`src/rtl/mdu_execute_unit.sv`:
```
// RV32M multiply/divide unit for the EX stage: single-cycle multiply, 32-step
// restoring divide, and special-case divides that finish without iterating.
module mdu_execute_unit #(
  parameter int XLEN      = 32,
  parameter int DIV_ITERS = 32
) (
  input  logic            clk,
  input  logic            rst,
  input  logic            start,
  input  logic            flush,
  input  logic [2:0]      funct3E,
  input  logic [XLEN-1:0] opA,
  input  logic [XLEN-1:0] opB,
  input  logic [4:0]      waddrE,
  output logic            stall,
  output logic            busy,
  output logic            done,
  output logic [XLEN-1:0] result,
  output logic [4:0]      waddrM
);

  typedef enum logic [1:0] {
    ST_IDLE = 2'd0,
    ST_MUL  = 2'd1,
    ST_DIV  = 2'd2,
    ST_DONE = 2'd3
  } state_t;

  state_t            state_r, next_state_s;
  logic [XLEN-1:0]   op_a_r, op_b_r, quo_r, rem_r, div_r, result_r;
  logic [1:0]        funct3_r;
  logic [4:0]        waddr_r, waddrm_r, cnt_r;
  logic              neg_q_r, neg_r_r, done_r, busy_r;

  logic              accept_s, div_zero_s, ovf_s, special_s, sgn_op_s;
  logic [XLEN-1:0]   special_res_s, mag_a_s, mag_b_s;
  logic [2*XLEN-1:0] a_ext_s, b_ext_s, prod_s;
  logic [XLEN-1:0]   mul_res_s;
  logic [XLEN:0]     rem_shift_s, diff_s;
  logic [XLEN-1:0]   step_quo_s, step_rem_s, q_fix_s, r_fix_s, div_res_s;
  logic              last_iter_s;

  // Request decode and special-case divide detection on the live operands
  always_comb begin
    accept_s   = (state_r == ST_IDLE) && start && !flush;
    sgn_op_s   = !funct3E[0];
    div_zero_s = (opB == 32'h0000_0000);
    ovf_s      = sgn_op_s && (opA == 32'h8000_0000) && (opB == 32'hFFFF_FFFF);
    special_s  = funct3E[2] && (div_zero_s || ovf_s);
    if (div_zero_s) begin
      special_res_s = funct3E[1] ? opA : 32'hFFFF_FFFF;
    end else begin
      special_res_s = funct3E[1] ? 32'h0000_0000 : 32'h8000_0000;
    end
    mag_a_s = (sgn_op_s && opA[31]) ? -opA : opA;
    mag_b_s = (sgn_op_s && opB[31]) ? -opB : opB;
  end

  // Multiplier: sign-extend per op so the low 64 bits of the product are exact
  always_comb begin
    a_ext_s = (funct3_r == 2'b01 || funct3_r == 2'b10) ? {{XLEN{op_a_r[31]}}, op_a_r} : {{XLEN{1'b0}}, op_a_r};
    b_ext_s = (funct3_r == 2'b01) ? {{XLEN{op_b_r[31]}}, op_b_r} : {{XLEN{1'b0}}, op_b_r};
    prod_s  = a_ext_s * b_ext_s;
    if (funct3_r == 2'b00) begin
      mul_res_s = prod_s[XLEN-1:0];
    end else begin
      mul_res_s = prod_s[2*XLEN-1:XLEN];
    end
  end

  // One restoring-division step plus sign fixup of its outcome
  always_comb begin
    rem_shift_s = {rem_r, quo_r[31]};
    diff_s      = rem_shift_s - {1'b0, div_r};
    if (!diff_s[XLEN]) begin
      step_rem_s = diff_s[XLEN-1:0];
      step_quo_s = {quo_r[30:0], 1'b1};
    end else begin
      step_rem_s = rem_shift_s[XLEN-1:0];
      step_quo_s = {quo_r[30:0], 1'b0};
    end
    q_fix_s     = neg_q_r ? -step_quo_s : step_quo_s;
    r_fix_s     = neg_r_r ? -step_rem_s : step_rem_s;
    div_res_s   = funct3_r[1] ? r_fix_s : q_fix_s;
    last_iter_s = (cnt_r == 5'(DIV_ITERS - 1));
  end

  // Next-state logic
  always_comb begin
    next_state_s = state_r;
    case (state_r)
      ST_IDLE: begin
        if (!accept_s) begin
          next_state_s = ST_IDLE;
        end else if (!funct3E[2]) begin
          next_state_s = ST_MUL;
        end else if (special_s) begin
          next_state_s = ST_DONE;
        end else begin
          next_state_s = ST_DIV;
        end
      end
      ST_MUL:  next_state_s = flush ? ST_IDLE : ST_DONE;
      ST_DIV: begin
        if (flush) begin
          next_state_s = ST_IDLE;
        end else if (last_iter_s) begin
          next_state_s = ST_DONE;
        end else begin
          next_state_s = ST_DIV;
        end
      end
      ST_DONE: next_state_s = ST_IDLE;
      default: next_state_s = ST_IDLE;
    endcase
  end

  // State, datapath and output registers
  always_ff @(posedge clk) begin
    if (rst) begin
      state_r  <= ST_IDLE;
      op_a_r   <= 32'h0000_0000;
      op_b_r   <= 32'h0000_0000;
      quo_r    <= 32'h0000_0000;
      rem_r    <= 32'h0000_0000;
      div_r    <= 32'h0000_0000;
      result_r <= 32'h0000_0000;
      funct3_r <= 2'b00;
      waddr_r  <= 5'd0;
      waddrm_r <= 5'd0;
      cnt_r    <= 5'd0;
      neg_q_r  <= 1'b0;
      neg_r_r  <= 1'b0;
      done_r   <= 1'b0;
      busy_r   <= 1'b0;
    end else begin
      state_r <= next_state_s;
      done_r  <= (next_state_s == ST_DONE);
      busy_r  <= (next_state_s != ST_IDLE);
      case (state_r)
        ST_IDLE: begin
          if (accept_s) begin
            op_a_r   <= opA;
            op_b_r   <= opB;
            funct3_r <= funct3E[1:0];
            waddr_r  <= waddrE;
            quo_r    <= mag_a_s;
            rem_r    <= 32'h0000_0000;
            div_r    <= mag_b_s;
            cnt_r    <= 5'd0;
            neg_q_r  <= sgn_op_s && (opA[31] ^ opB[31]);
            neg_r_r  <= sgn_op_s && opA[31];
            if (special_s) begin
              result_r <= special_res_s;
              waddrm_r <= waddrE;
            end
          end
        end
        ST_MUL: begin
          if (!flush) begin
            result_r <= mul_res_s;
            waddrm_r <= waddr_r;
          end
        end
        ST_DIV: begin
          if (!flush) begin
            quo_r <= step_quo_s;
            rem_r <= step_rem_s;
            cnt_r <= cnt_r + 5'd1;
            if (last_iter_s) begin
              result_r <= div_res_s;
              waddrm_r <= waddr_r;
            end
          end
        end
        default: begin
          cnt_r <= 5'd0;
        end
      endcase
    end
  end

  // Stall must react in the same cycle the request appears
  always_comb begin
    stall = accept_s || (state_r == ST_MUL) || (state_r == ST_DIV);
  end

  assign busy   = busy_r;
  assign done   = done_r;
  assign result = result_r;
  assign waddrM = waddrm_r;

endmodule

```
`config.mk`:
```
export PLATFORM = asap7
export DESIGN_NAME = mdu_execute_unit
export DESIGN_NICKNAME = d
export VERILOG_FILES = /design/src/rtl/mdu_execute_unit.sv
export SDC_FILE = /design/constraint.sdc
export NUM_CORES = 2
export LEC_CHECK = 0
export ABC_AREA = 1
export BUFFER_PORTS_ARGS = -buffer_cell BUFx3_ASAP7_75t_R
export CORE_UTILIZATION = 40
export CORNER = WC
export DETAILED_ROUTE_END_ITERATION = 8
export HOLD_SLACK_MARGIN = 15.0
export PLACE_DENSITY = 0.61
export SLEW_MARGIN = 5
export SYNTH_ARGS = -nofsm -noshare
export SYNTH_HDL_FRONTEND = slang
export SYNTH_SLANG_ARGS = --single-unit
```
`constraint.sdc`:
```
# times in ps, capacitances in fF
create_clock -name clk -period 5070 [get_ports clk]
set_input_delay 507 -clock clk [delete_from_list [all_inputs] [get_ports clk]]
set_output_delay 507 -clock clk [all_outputs]
set_load 1 [all_outputs]
```
`asap7_excerpts/config.mk`:
```
# Excerpt of asap7/config.mk
# The design's config.mk overrides what is set with ?=.
export DONT_USE_CELLS          = *x1p*_ASAP7* *xp*_ASAP7*
export DONT_USE_CELLS          += SDF* ICG*
export PLACE_DENSITY ?= 0.60
export MIN_ROUTING_LAYER       ?= M2
export MIN_CLK_ROUTING_LAYER   ?= M4
export MAX_ROUTING_LAYER       ?= M7
```
`asap7_excerpts/tech.lef`:
```
# Excerpt of asap7/lef/asap7_tech_1x_201209.lef
LAYER M1
  TYPE ROUTING ;
  DIRECTION VERTICAL ;
  PITCH 0.036 ;
  WIDTH 0.018 ;
END M1
LAYER M2
  TYPE ROUTING ;
  DIRECTION HORIZONTAL ;
  WIDTH 0.018 ;
  PITCH 0.045 0.036 ;
END M2
LAYER M3
  TYPE ROUTING ;
  DIRECTION VERTICAL ;
  PITCH 0.036 ;
  WIDTH 0.018 ;
END M3
LAYER M4
  TYPE ROUTING ;
  DIRECTION HORIZONTAL ;
  PITCH 0.048 ;
  WIDTH 0.024 ;
END M4
LAYER M5
  TYPE ROUTING ;
  DIRECTION VERTICAL ;
  PITCH 0.048 ;
  WIDTH 0.024 ;
END M5
LAYER M6
  TYPE ROUTING ;
  DIRECTION HORIZONTAL ;
  PITCH 0.064 ;
  WIDTH 0.032 ;
END M6
LAYER M7
  TYPE ROUTING ;
  DIRECTION VERTICAL ;
  PITCH 0.064 ;
  WIDTH 0.032 ;
  TYPE ROUTING ;
  DIRECTION VERTICAL ;
END M7
# Excerpt of asap7/lef/asap7sc7p5t_28_R_1x_220121a.lef
SITE asap7sc7p5t
  CLASS CORE ;
  SIZE 0.054 BY 0.270 ;
END asap7sc7p5t
```
`asap7_excerpts/setRC.tcl`:
```
# Excerpt of asap7/setRC.tcl
# Resistance in kohm and capacitance in fF, per um of wire. Final timing uses extracted values instead.
set_layer_rc -layer M2 -resistance 4.62311E-02 -capacitance 1.84542E-01
set_layer_rc -layer M3 -resistance 3.63251E-02 -capacitance 1.53955E-01
set_layer_rc -layer M4 -resistance 2.03083E-02 -capacitance 1.89434E-01
set_layer_rc -layer M5 -resistance 1.93005E-02 -capacitance 1.71593E-01
set_layer_rc -layer M6 -resistance 1.18619E-02 -capacitance 1.76146E-01
set_layer_rc -layer M7 -resistance 1.25311E-02 -capacitance 1.47030E-01
set_wire_rc -signal -resistance 3.23151E-02 -capacitance 1.73323E-01
set_wire_rc -clock -resistance 5.13971E-02 -capacitance 1.44549E-01
```
`asap7_excerpts/cells.lib`:
```
/* An excerpt, not the whole library; the values are those that the flow read. Cells: for some kinds
   of gate, the type with the most total area after synthesis. It also covers part of the worst
   setup path after synthesis. Delay tables are given for some arcs of that path, cut to the rows
   and columns near its slews and loads. Of an arc's conditions, only those that set its delay on
   the path are kept. Further tables are examples, with their first few index points only. All files
   have the units and conditions of the first. Everything else is left out. */
/* asap7/lib/NLDM/asap7sc7p5t_AO_RVT_SS_nldm_211120.lib.gz */
library (asap7sc7p5t_AO_RVT_SS_nldm_211120) {
  delay_model : table_lookup;
  capacitive_load_unit (1,ff);
  leakage_power_unit : "1pW";
  time_unit : "1ps";
  voltage_unit : "1V";
  nom_temperature : 100;
  nom_voltage : 0.63;
  operating_conditions (PVT_0P63V_100C) {
    process : 1;
    temperature : 100;
    voltage : 0.63;
  }
  lu_table_template (delay_template_7x7_x1) {
    variable_1 : input_net_transition;
    variable_2 : total_output_net_capacitance;
  }
  cell (AO21x1_ASAP7_75t_R) {
    area : 0.08748;
    pin (Y) {
      direction : output;
      function : "(A1 * A2) + (B)";
      timing () {
        related_pin : "B";
        timing_sense : positive_unate;
        timing_type : combinational;
        when : "(!A1 * A2)";
        cell_fall (delay_template_7x7_x1) {
          index_1 ("5, 10, 20");
          index_2 ("0.72, 1.44");
          values ( \
            "31.2939, 35.9284", \
            "32.5565, 37.1781", \
            "34.9007, 39.5338" \
          );
        }
      }
    }
    pin (A1) {
      direction : input;
      capacitance : 0.514506;
    }
    pin (A2) {
      direction : input;
      capacitance : 0.528252;
    }
    pin (B) {
      direction : input;
      capacitance : 0.529141;
    }
  }
}
/* asap7/lib/NLDM/asap7sc7p5t_INVBUF_RVT_SS_nldm_220122.lib.gz */
library (asap7sc7p5t_INVBUF_RVT_SS_nldm_211120) {
  lu_table_template (delay_template_7x7_x1) {
    variable_1 : input_net_transition;
    variable_2 : total_output_net_capacitance;
  }
  cell (INVx1_ASAP7_75t_R) {
    area : 0.04374;
    leakage_power () {
      value : 707.158;
    }
    pin (Y) {
      direction : output;
      function : "!A";
      timing () {
        related_pin : "A";
        timing_sense : negative_unate;
        timing_type : combinational;
        cell_fall (delay_template_7x7_x1) {
          index_1 ("40, 80");
          index_2 ("0.72, 1.44");
          values ( \
            "17.9629, 23.5335", \
            "24.2246, 32.2549" \
          );
        }
      }
    }
    pin (A) {
      direction : input;
      capacitance : 0.578766;
    }
  }
}
/* asap7/lib/NLDM/asap7sc7p5t_SEQ_RVT_SS_nldm_220123.lib */
library (asap7sc7p5t_SEQ_RVT_SS_nldm_220123) {
  lu_table_template (delay_template_7x7) {
    variable_1 : input_net_transition;
    variable_2 : total_output_net_capacitance;
  }
  cell (DFFHQNx1_ASAP7_75t_R) {
    area : 0.2916;
    leakage_power () {
      value : 3148.24;
    }
    pin (QN) {
      direction : output;
      function : "IQN";
      timing () {
        related_pin : "CLK";
        timing_sense : non_unate;
        timing_type : rising_edge;
        cell_fall (delay_template_7x7) {
          index_1 ("5, 10");
          index_2 ("0.72, 1.44, 2.88, 5.76");
          values ( \
            "68.9433, 77.2515, 90.3294, 109.369", \
            "70.7562, 79.0601, 92.1511, 111.196" \
          );
        }
      }
    }
    pin (CLK) {
      direction : input;
      capacitance : 0.446638;
    }
    pin (D) {
      direction : input;
      capacitance : 0.524726;
    }
    ff (IQN,IQNN) {
      clocked_on : "CLK";
      next_state : "!D";
    }
  }
}
/* asap7/lib/NLDM/asap7sc7p5t_SIMPLE_RVT_SS_nldm_211120.lib.gz */
library (asap7sc7p5t_SIMPLE_RVT_SS_nldm_211120) {
  lu_table_template (delay_template_7x7_x1) {
    variable_1 : input_net_transition;
    variable_2 : total_output_net_capacitance;
  }
  power_lut_template (power_template_7x7_x1) {
    variable_1 : input_transition_time;
    variable_2 : total_output_net_capacitance;
  }
  cell (AND2x2_ASAP7_75t_R) {
    area : 0.08748;
    pin (Y) {
      direction : output;
      function : "(A * B)";
      timing () {
        related_pin : "B";
        timing_sense : positive_unate;
        timing_type : combinational;
        cell_fall (delay_template_7x7_x1) {
          index_1 ("10, 20, 40");
          index_2 ("1.44, 2.88");
          values ( \
            "30.1334, 34.8366", \
            "33.7086, 38.4094", \
            "40.9098, 45.5245" \
          );
        }
      }
    }
    pin (A) {
      direction : input;
      capacitance : 0.447496;
    }
    pin (B) {
      direction : input;
      capacitance : 0.490388;
    }
  }
  cell (FAx1_ASAP7_75t_R) {
    area : 0.20412;
    leakage_power () {
      value : 2874.07;
    }
    pin (CON) {
      direction : output;
      function : "(!A * !B) + (!A * !CI) + (!B * !CI)";
      internal_power () {
        related_pin : "CI";
        when : "(!A * B)";
        rise_power (power_template_7x7_x1) {
          index_1 ("5, 10");
          index_2 ("0.72, 1.44");
          values ( \
            "0.164031, 0.164615", \
            "0.163031, 0.16404" \
          );
        }
      }
    }
    pin (SN) {
      direction : output;
      function : "(A * B * !CI) + (A * !B * CI) + (!A * B * CI) + (!A * !B * !CI)";
      timing () {
        related_pin : "CI";
        timing_sense : non_unate;
        timing_type : combinational;
        cell_rise (delay_template_7x7_x1) {
          index_1 ("20, 40");
          index_2 ("0.72, 1.44");
          values ( \
            "54.8434, 74.9133", \
            "61.2236, 81.4707" \
          );
        }
      }
    }
    pin (A) {
      direction : input;
      capacitance : 1.68142;
    }
    pin (B) {
      direction : input;
      capacitance : 1.83977;
    }
    pin (CI) {
      direction : input;
      capacitance : 1.3961;
    }
  }
  cell (NOR2x1_ASAP7_75t_R) {
    area : 0.08748;
    leakage_power () {
      value : 1352.53;
    }
    pin (Y) {
      direction : output;
      function : "(!A * !B)";
      timing () {
        related_pin : "B";
        timing_sense : negative_unate;
        timing_type : combinational;
        cell_rise (delay_template_7x7_x1) {
          index_1 ("10, 20, 40");
          index_2 ("0.72, 1.44");
          values ( \
            "13.4956, 18.2622", \
            "16.5138, 21.2471", \
            "20.4932, 26.8619" \
          );
        }
      }
      internal_power () {
        related_pin : "B";
        rise_power (power_template_7x7_x1) {
          index_1 ("5, 10");
          index_2 ("0.72, 1.44");
          values ( \
            "0.179063, 0.181669", \
            "0.174262, 0.177388" \
          );
        }
      }
    }
    pin (A) {
      direction : input;
      capacitance : 0.940205;
    }
    pin (B) {
      direction : input;
      capacitance : 0.955654;
    }
  }
  cell (XOR2x2_ASAP7_75t_R) {
    area : 0.16038;
    leakage_power () {
      value : 3291.53;
    }
    pin (Y) {
      direction : output;
      function : "(A * !B) + (!A * B)";
      timing () {
        related_pin : "A";
        timing_sense : negative_unate;
        timing_type : combinational;
        when : "B";
        cell_rise (delay_template_7x7_x1) {
          index_1 ("5, 10, 20");
          index_2 ("1.44, 2.88, 5.76");
          values ( \
            "47.5605, 53.5612, 63.8942", \
            "49.1874, 55.1275, 65.463", \
            "52.5122, 58.5064, 68.843" \
          );
        }
      }
    }
    pin (A) {
      direction : input;
      capacitance : 0.847255;
    }
    pin (B) {
      direction : input;
      capacitance : 0.901156;
    }
  }
}
```
# Yosys cells after proc, flatten, opt, wreduce, memory -nomap -nowiden
# Cells that the tools add are included.
[totals] ff_bits=215 output_inout_bits=40 elab_cells=103
[op_classes] addsub=6 mul=1 eq_ne=14 n_mux=41 bitwise=2 n_reduce_logical=24
[op_table] op="32-bit 2-to-1 mux" count=19
[op_table] op="64-bit 2-to-1 mux" count=2
[op_table] op="32-bit negation" count=4
[op_table] op="32-bit case mux with 2 select lines" count=2
[op_table] op="32-bit case mux with 3 select lines" count=1
[op_table] op="32-bit equality test (second input constant)" count=2
[op_table] op="64-bit by 64-bit multiplier with 64-bit output" count=1
[op_table] op="5-bit 2-to-1 mux" count=7
[op_table] op="33-bit by 32-bit subtractor with 33-bit output" count=1
[op_table] op="32-bit logical NOT" count=1
[op_table] op="5-bit case mux with 3 select lines" count=2
[op_table] op="2-bit != test (second input constant)" count=5
[op_table] op="2-bit equality test (second input constant)" count=4
[op_table] op="1-bit logical AND" count=8
[op_table] op="2-bit 2-to-1 mux" count=4
[op_table] op="2-bit case mux with 4 select lines" count=1
[op_table] op="3-bit AND reduction" count=2
[op_table] op="6-bit AND reduction" count=1
[op_table] op="5-bit by 1-bit adder with 5-bit output (second input constant)" count=1
[op_table] op="5-bit equality test (second input constant)" count=1
[op_table] op="2-bit by 1-bit equality test with 1-bit output (second input constant)" count=2
[op_table] op="2-bit logical NOT" count=2
[op_table] op="1-bit logical OR" count=4
[op_table] op="2-bit nonzero test" count=2
[op_table] op="other kinds (6)" count=9

# Longest topological paths before layout
[depth] ltp_word=10 depth_mapped=43 depth_no_buf=40

# Least setup slack after synthesis
# OpenSTA, ideal clock, no wires.
[synth_path] kind="reg2reg" from="reg funct3_r[0]" to="reg result_r[24] (netlist: result[24])" t_arrival_ps=1964.6 slack_ps=3075.4 stages_incl_launch_ff=37 path_buffers=4 synth_period_minus_slack_ps=1994.6 path_cell_list="DFFHQNx1 > INVx1 > NAND2x2 > NAND2x1 > BUFx2 > BUFx2 > BUFx2 > AOI22x1 > NOR2x1 > AO21x1 > INVx1 > FAx1 > BUFx2 > AO21x1 > INVx1 > FAx1 > INVx1 > FAx1 > XOR2x2 > XNOR2x2 > FAx1 > INVx1 > FAx1 > INVx1 > FAx1 > INVx1 > FAx1 > XOR2x2 > AND2x2 > AND2x2 > AND2x2 > AO221x1 > AO21x1 > XOR2x2 > NOR2x1 > OA211x2 > AOI21x1"
[synth_between] elab_chain_cells=7
[synth_lines] item="start, declared" line_no="31" text="logic [1:0] funct3_r;"
[synth_lines] item="start signal, assigned" line_no="145" text="funct3_r <= funct3E[1:0];"
[synth_lines] item="2-bit by 1-bit equality test with 1-bit output or 2-bit equality test (tied branches)" line_no="61, 62"
[synth_lines] item="1-bit logical OR" line_no="61" text="a_ext_s = (funct3_r == 2'b01 || funct3_r == 2'b10) ? {{XLEN{op_a_r[31]}}, op_a_r} : {{XLEN{1'b0}}, op_a_r};"
[synth_lines] item="64-bit 2-to-1 mux" line_no="61"
[synth_lines] item="64-bit by 64-bit multiplier with 64-bit output" line_no="63" text="prod_s = a_ext_s * b_ext_s;"
[synth_lines] item="32-bit 2-to-1 mux (*)" line_no="64" text="if (funct3_r == 2'b00) begin"
[synth_lines] item="32-bit 2-to-1 mux (*)" line_no="160" text="if (!flush) begin"
[synth_lines] item="32-bit case mux with 3 select lines (*)" line_no="140" text="case (state_r)"
[synth_lines] item="end signal, assigned" line_no="154" text="result_r <= special_res_s;"
[synth_lines] item="end signal, assigned" line_no="161" text="result_r <= mul_res_s;"
[synth_lines] item="end signal, assigned" line_no="171" text="result_r <= div_res_s;"
[synth_lines] item="end, declared" line_no="30" text="logic [XLEN-1:0] op_a_r, op_b_r, quo_r, rem_r, div_r, result_r;"
# Every way passes the cells marked *; elsewhere a longest branch is shown, timed or not. The select of a mux whose other input is x is not followed.
# A chain may end at the register's enable or synchronous reset.

# Final worst setup path
[layout_path] from="reg funct3_r[1]" to="reg result_r[24] (netlist: result[24])"
[layout_between] elab_chain_cells=7
[layout_lines] item="2-bit by 1-bit equality test with 1-bit output or 2-bit equality test (tied branches)" line_no="61, 62"
[layout_lines] item="1-bit logical OR" line_no="61"
[layout_lines] item="64-bit 2-to-1 mux" line_no="61"
[layout_lines] item="64-bit by 64-bit multiplier with 64-bit output" line_no="63"
[layout_lines] item="32-bit 2-to-1 mux" line_no="64"
[layout_lines] item="32-bit 2-to-1 mux" line_no="160"
[layout_lines] item="32-bit case mux with 3 select lines (*)" line_no="140"
# Marked as above.

# Cells and area after synthesis, for the excerpt's cell types
[synth_cells_by_type] cell="FAx1" count=1230 total_area_um2=251.068
[synth_cells_by_type] cell="NOR2x1" count=1249 total_area_um2=109.263
[synth_cells_by_type] cell="INVx1" count=2496 total_area_um2=109.175
[synth_cells_by_type] cell="XOR2x2" count=664 total_area_um2=106.492
[synth_cells_by_type] cell="DFFHQNx1" count=214 total_area_um2=62.402
[synth_cells_by_type] cell="AO21x1" count=426 total_area_um2=37.266
[synth_cells_by_type] cell="AND2x2" count=396 total_area_um2=34.642
[synth_cells_by_type] cell="other types (39)" count=1851 total_area_um2=193.039
[synth_cells_by_type] cell="total" count=8526 total_area_um2=903.348

# Worst setup path after synthesis, arc by arc
# OpenSTA, ideal clock, no wires.
[synth_launch] kind="reg2reg" launch_clock_arrival_ps=0.0
[synth_path_arcs] cell="DFFHQNx1" pins="CLK to QN" edge_in_out="rise to fall" input_slew_ps=0.0 fanout=3 load_fF=1.96 arc_delay_ps=80.2 out_arrival_ps=80.2
[synth_path_arcs] cell="INVx1" pins="A to Y" edge_in_out="fall to rise" input_slew_ps=45.5 fanout=2 load_fF=2.36 arc_delay_ps=34.9 out_arrival_ps=115.0
[synth_path_arcs] cell="NAND2x2" pins="B to Y" edge_in_out="rise to fall" input_slew_ps=44.3 fanout=6 load_fF=5.86 arc_delay_ps=32.0 out_arrival_ps=147.1
[synth_path_arcs] cell="NAND2x1" pins="A to Y" edge_in_out="fall to rise" input_slew_ps=38.3 fanout=3 load_fF=1.49 arc_delay_ps=32.2 out_arrival_ps=179.3
[synth_path_arcs] cell="BUFx2" pins="A to Y" edge_in_out="rise to rise" input_slew_ps=36.7 fanout=10 load_fF=5.93 arc_delay_ps=51.1 out_arrival_ps=230.4
[synth_path_arcs] cell="BUFx2" pins="A to Y" edge_in_out="rise to rise" input_slew_ps=47.7 fanout=10 load_fF=4.99 arc_delay_ps=51.1 out_arrival_ps=281.5
[synth_path_arcs] cell="BUFx2" pins="A to Y" edge_in_out="rise to rise" input_slew_ps=41.5 fanout=10 load_fF=7.00 arc_delay_ps=56.1 out_arrival_ps=337.5
[synth_path_arcs] cell="AOI22x1" pins="B1 to Y" edge_in_out="rise to fall" input_slew_ps=55.2 fanout=1 load_fF=0.95 arc_delay_ps=24.7 out_arrival_ps=362.2
[synth_path_arcs] cell="NOR2x1" pins="B to Y" edge_in_out="fall to rise" input_slew_ps=33.7 fanout=2 load_fF=1.30 arc_delay_ps=24.0 out_arrival_ps=386.2
[synth_path_arcs] cell="AO21x1" pins="A1 to Y" edge_in_out="rise to rise" input_slew_ps=30.7 fanout=4 load_fF=4.75 arc_delay_ps=57.5 out_arrival_ps=443.7
[synth_path_arcs] cell="INVx1" pins="A to Y" edge_in_out="rise to fall" input_slew_ps=73.0 fanout=1 load_fF=1.40 arc_delay_ps=30.3 out_arrival_ps=474.0
[synth_path_arcs] cell="FAx1" pins="CI to SN" edge_in_out="fall to rise" input_slew_ps=31.8 fanout=1 load_fF=0.51 arc_delay_ps=52.6 out_arrival_ps=526.6
[synth_path_arcs] cell="[13 not listed]"
[synth_path_arcs] cell="INVx1" pins="A to Y" edge_in_out="fall to rise" input_slew_ps=36.4 fanout=1 load_fF=1.68 arc_delay_ps=27.3 out_arrival_ps=1484.1
[synth_path_arcs] cell="FAx1" pins="A to SN" edge_in_out="rise to fall" input_slew_ps=33.4 fanout=2 load_fF=1.85 arc_delay_ps=100.1 out_arrival_ps=1584.2
[synth_path_arcs] cell="XOR2x2" pins="B to Y" edge_in_out="fall to fall" input_slew_ps=125.9 fanout=5 load_fF=2.89 arc_delay_ps=70.5 out_arrival_ps=1654.7
[synth_path_arcs] cell="AND2x2" pins="A to Y" edge_in_out="fall to fall" input_slew_ps=28.8 fanout=3 load_fF=1.46 arc_delay_ps=38.2 out_arrival_ps=1693.0
[synth_path_arcs] cell="AND2x2" pins="B to Y" edge_in_out="fall to fall" input_slew_ps=15.7 fanout=3 load_fF=1.42 arc_delay_ps=32.1 out_arrival_ps=1725.1
[synth_path_arcs] cell="AND2x2" pins="A to Y" edge_in_out="fall to fall" input_slew_ps=15.4 fanout=2 load_fF=1.03 arc_delay_ps=31.9 out_arrival_ps=1757.0
[synth_path_arcs] cell="AO221x1" pins="B1 to Y" edge_in_out="fall to fall" input_slew_ps=13.6 fanout=1 load_fF=0.53 arc_delay_ps=41.8 out_arrival_ps=1798.9
[synth_path_arcs] cell="AO21x1" pins="B to Y" edge_in_out="fall to fall" input_slew_ps=17.3 fanout=1 load_fF=0.85 arc_delay_ps=35.1 out_arrival_ps=1834.0
[synth_path_arcs] cell="XOR2x2" pins="A to Y" edge_in_out="fall to rise" input_slew_ps=16.7 fanout=1 load_fF=0.96 arc_delay_ps=49.4 out_arrival_ps=1883.4
[synth_path_arcs] cell="NOR2x1" pins="B to Y" edge_in_out="rise to fall" input_slew_ps=16.8 fanout=1 load_fF=0.45 arc_delay_ps=12.9 out_arrival_ps=1896.2
[synth_path_arcs] cell="OA211x2" pins="A1 to Y" edge_in_out="fall to fall" input_slew_ps=23.4 fanout=1 load_fF=1.03 arc_delay_ps=51.3 out_arrival_ps=1947.5
[synth_path_arcs] cell="AOI21x1" pins="A1 to Y" edge_in_out="fall to rise" input_slew_ps=22.4 fanout=1 load_fF=0.52 arc_delay_ps=17.0 out_arrival_ps=1964.6
[synth_path_end] t_arrival_ps=1964.6 t_required_ps=5040.0 slack_ps=3075.4

==> impl_metrics.prom <==
# TYPE chip_impl_metric gauge
chip_impl_metric{name="cts_made_buffers",unit=""} 17
chip_impl_metric{name="ctsHoldBuffers",unit=""} 0
chip_impl_metric{name="dieWidth",unit="um"} 49.5
chip_impl_metric{name="first_pass_grt_wire_length",unit="um"} 39500
chip_impl_metric{name="drt.antenna.violating_nets",unit=""} 0
chip_impl_metric{name="floorplan.io_pins",unit=""} 116
chip_impl_info{name="crit_path_top_delay_cell",value="FAx1_ASAP7_75t_R"} 1
chip_impl_metric{name="grt_usage",unit=""} 0.134
chip_impl_metric{name="clock_skew",unit="ps"} 11.5
chip_impl_metric{name="core_area",unit="sq um"} 2240
chip_impl_metric{name="initial_core_util",unit=""} 0.403
chip_impl_metric{name="antenna_cells_inserted",unit=""} 0
chip_impl_metric{name="dr.pass1.iters",unit=""} 4
chip_impl_metric{name="leakagePower",unit="nW"} 12100
chip_impl_metric{name="die_height",unit="um"} 49.5
chip_impl_metric{name="ys_warn_count",unit=""} 1
chip_impl_metric{name="grt-ovfl-total",unit=""} 0
chip_impl_metric{name="drive_gt1_frac",unit=""} 0.223
chip_impl_metric{name="routed_wire_length_per_instance",unit="um"} 3.09
chip_impl_metric{name="synth.net_count",unit=""} 9832
chip_impl_metric{name="grt_start_max_net_pins",unit=""} 86
chip_impl_metric{name="placement.io_buffers",unit=""} 115
chip_impl_metric{name="synth-async-reset-ratio",unit=""} 0
chip_impl_metric{name="synthCells",unit=""} 8526
chip_impl_info{name="cts_root_cell",value="BUFx16f_ASAP7_75t_R"} 1
chip_impl_metric{name="first_global_vias",unit=""} 62200
chip_impl_metric{name="core.rowCount",unit=""} 175
chip_impl_metric{name="ir_drop",unit="V"} 0.000260
chip_impl_metric{name="synthDistinctLibCells",unit=""} 46
chip_impl_info{name="start_kind",value="flip-flop"} 1
chip_impl_metric{name="seq_area_frac_synth",unit=""} 0.0691
chip_impl_metric{name="routed_wl",unit="um"} 27300
chip_impl_info{name="run_status",value="finished clean"} 1
chip_impl_metric{name="timing.final.crit_share",unit=""} 0.472
chip_impl_metric{name="placed_instance_count",unit=""} 8822
chip_impl_info{name="grt_setup_unrepaired",value="no"} 1
chip_impl_metric{name="slew_violations",unit=""} 0
chip_impl_metric{name="place.gp.congestion",unit=""} 0.666
chip_impl_metric{name="synth-seq-cells",unit=""} 214
chip_impl_metric{name="clk_path_buf_depth",unit=""} 3
chip_impl_metric{name="layout.filler_cells",unit=""} 11400
chip_impl_metric{name="number_of_remaining_drc_errors",unit=""} 0
chip_impl_info{name="cts_tree",value="done"} 1
chip_impl_info{name="hold_path_class",value="flip-flop to flip-flop"} 1
chip_impl_info{name="crit_path_end_kind",value="flip-flop"} 1
chip_impl_metric{name="worst-endpoint-required",unit="ps"} 5156
chip_impl_metric{name="deepest_level_of_the_cts_h_tree",unit=""} 1
chip_impl_info{name="crit_top_cell",value="FAx1_ASAP7_75t_R"} 1
chip_impl_metric{name="setup_total_negative_slack",unit="ps"} 0
chip_impl_metric{name="finish.utilization",unit=""} 0.409
chip_impl_metric{name="cts.repair.resized",unit=""} 0
chip_impl_metric{name="layout.nets",unit=""} 9709
chip_impl_metric{name="clock_input_transition_at_the_sequential_cells_of_the_worst_setup_and_hold_paths",unit="ps"} 21
chip_impl_metric{name="worst_pin_slew",unit="ps"} 304
chip_impl_metric{name="final-hold-violation-count",unit=""} 0
chip_impl_metric{name="clkLatencyLatePin",unit="ps"} 109
chip_impl_metric{name="netlist_area",unit="sq um"} 903
chip_impl_metric{name="drt_iter0_markers",unit=""} 1275
chip_impl_metric{name="cp_slowest_stage_delay",unit="ps"} 169
chip_impl_metric{name="final.min_clock_period",unit="ps"} 2391
chip_impl_metric{name="routed-via-count",unit=""} 66600
chip_impl_metric{name="design.die.area",unit="sq um"} 2450
chip_impl_metric{name="final_cell_count_without_fillers",unit=""} 8852
chip_impl_info{name="setup.worst_path.class",value="flip-flop to flip-flop"} 1
chip_impl_metric{name="hold_slack",unit="ps"} 77.9
chip_impl_metric{name="final_setup_fails",unit=""} 0
chip_impl_metric{name="vias_per_cell",unit=""} 7.52
chip_impl_metric{name="dp_hpwl",unit="um"} 23100
chip_impl_metric{name="timing.critical_path.arrival",unit="ps"} 2477
chip_impl_metric{name="postSynthAreaPerCell",unit="sq um"} 0.106
chip_impl_metric{name="cap_violations",unit=""} 0
chip_impl_metric{name="pwr_density_cell",unit="nW/um^2"} 295
chip_impl_metric{name="fmax",unit="GHz"} 0.418
chip_impl_metric{name="cts_post_setup_buffers_inserted",unit=""} 0
chip_impl_info{name="ys.flop_type",value="DFFHQNx1_ASAP7_75t_R"} 1
chip_impl_metric{name="maxSlewHeadroom",unit=""} 0.0494
chip_impl_metric{name="crit_path_max_fanout",unit=""} 30
chip_impl_metric{name="syn_to_final_growth",unit="%"} 1.62
chip_impl_metric{name="clock_sinks",unit=""} 214
==> worst paths after layout <==
check / startpoint / endpoint / slack (ps) / depth (start not counted)
setup / recovery: funct3_r[1] / result[24] / 2679 / 36
hold / removal: waddr_r[2] / waddr_r[2] / 78 / 1
hold reg to reg: waddr_r[2] / waddr_r[2] / 78 / 1
setup reg to reg: funct3_r[1] / result[24] / 2679 / 36
==> power by group <==
group | internal (mW) | total, mW | switching, mW
combinational | 0.0661 | 0.177 | 0.0996
clock | 0.0279 | 0.0452 | 0.0172
sequential | 0.0425 | 0.0490 | 0.00582
==> sequential cells by signal, indices dropped and copies added, names as in the netlist, 2 cells and up <==
signal    cells
result       32
quo_r        32
waddr_r       5
op_b_r       32
rem_r        32
div_r        31
state_r       2
op_a_r       32
funct3_r      2
waddrM        5
cnt_r         5
==> worst max-delay path: cells and delay by family, from the launching register on <==
kind / cells / cell delay, ps
buffers and inverters: 10 / 536
and+or+nand+nor: 8 / 275
DFF: 1 / 148
AOI/OAI and AO/OA: 5 / 198
xor gates and xnor gates: 6 / 436
adders and majority gates: 7 / 735
==> cell usage after synthesis, types with 4 or more instances <==
cell type	n	area, sq um
OA21x2_ASAP7_75t_R	210	21.4
AOI21x1_ASAP7_75t_R	199	23.2
AO21x1_ASAP7_75t_R	426	37.3
AND3x1_ASAP7_75t_R	131	11.5
XOR2x2_ASAP7_75t_R	664	106
AND3x4_ASAP7_75t_R	5	1.02
AOI221x1_ASAP7_75t_R	7	1.43
AOI211x1_ASAP7_75t_R	4	0.700
INVx1_ASAP7_75t_R	2496	109
FAx1_ASAP7_75t_R	1230	251
BUFx3_ASAP7_75t_R	10	0.875
OA211x2_ASAP7_75t_R	13	1.52
AOI22x1_ASAP7_75t_R	13	1.90
OAI21x1_ASAP7_75t_R	159	18.5
BUFx2_ASAP7_75t_R	364	26.5
NAND2x1_ASAP7_75t_R	283	24.8
AO22x1_ASAP7_75t_R	20	2.62
BUFx6f_ASAP7_75t_R	4	0.583
AO221x1_ASAP7_75t_R	12	1.75
XOR2x1_ASAP7_75t_R	4	0.700
AND2x2_ASAP7_75t_R	396	34.6
INVx2_ASAP7_75t_R	5	0.292
NAND3x1_ASAP7_75t_R	16	2.57
DFFHQNx1_ASAP7_75t_R	214	62.4
MAJx2_ASAP7_75t_R	83	10.9
OR2x2_ASAP7_75t_R	10	0.875
NOR2x2_ASAP7_75t_R	8	1.17
AO32x1_ASAP7_75t_R	64	7.46
NOR2x1_ASAP7_75t_R	1249	109
AND4x1_ASAP7_75t_R	14	1.43
XNOR2x2_ASAP7_75t_R	129	20.7
AND5x1_ASAP7_75t_R	9	1.05
OR3x1_ASAP7_75t_R	51	4.46
==> cell families after synthesis <==
group | synth area share
simple gates | 0.216
flops | 0.0691
fa+ha+maj | 0.290
xor+xnor | 0.142
compound gates | 0.131
buf+inv | 0.153
==> area by class of cell <==
type                    count  area (sq um)  area share
clock buffers              24          7.90     0.00861
inverters                2504           110       0.120
well taps                 438          12.8      0.0139
clock inverters             6          1.06     0.00116
flip-flops and latches    214          63.4      0.0690
repair buffers            240          20.2      0.0220
multi-input cells        5426           703       0.766
==> per-stage QoR <==
stage	power [mW]	area [sq um]	setup WS, ps
6_report	0.271	918	2679
5_1_grt	0.279	918	2578
4_1_cts	0.270	918	2692
2_1_floorplan	0.200	903	3075
3_3_place_gp	0.225	909	2701
3_5_place_dp	0.225	909	2698
==> metal layers <==
layer	vias to the layer above	part of all wire	routed length [um]	track usage
M1	21700	-	-	-
M2	38900	0.31	8610	0.295
M3	5479	0.50	13500	0.276
M4	486	0.15	4230	0.0532
M5	26	0.033	893	0.0256
M6	10	0.0024	65	0.00183
M7	-	0.00033	9	0.000248
==> cell usage in the layout (no fill, tap or decap), drive strengths merged, types with 4 or more instances in the layout <==
cell type	count
AOI22	13
FA	1230
OR2	10
INV	2508
AOI211	4
BUF	264
AO221	12
AND5	9
DFFHQN	214
OR3	51
OA211	13
OAI21	159
AO32	64
AO21	426
XOR2	668
AND3	138
AOI221	7
AND4	14
AOI21	199
NOR2	1257
MAJ	83
NAND2	286
AO22	20
NAND3	17
AND2	397
XNOR2	130
OA21	210
(Power assumes the default switching activity.)
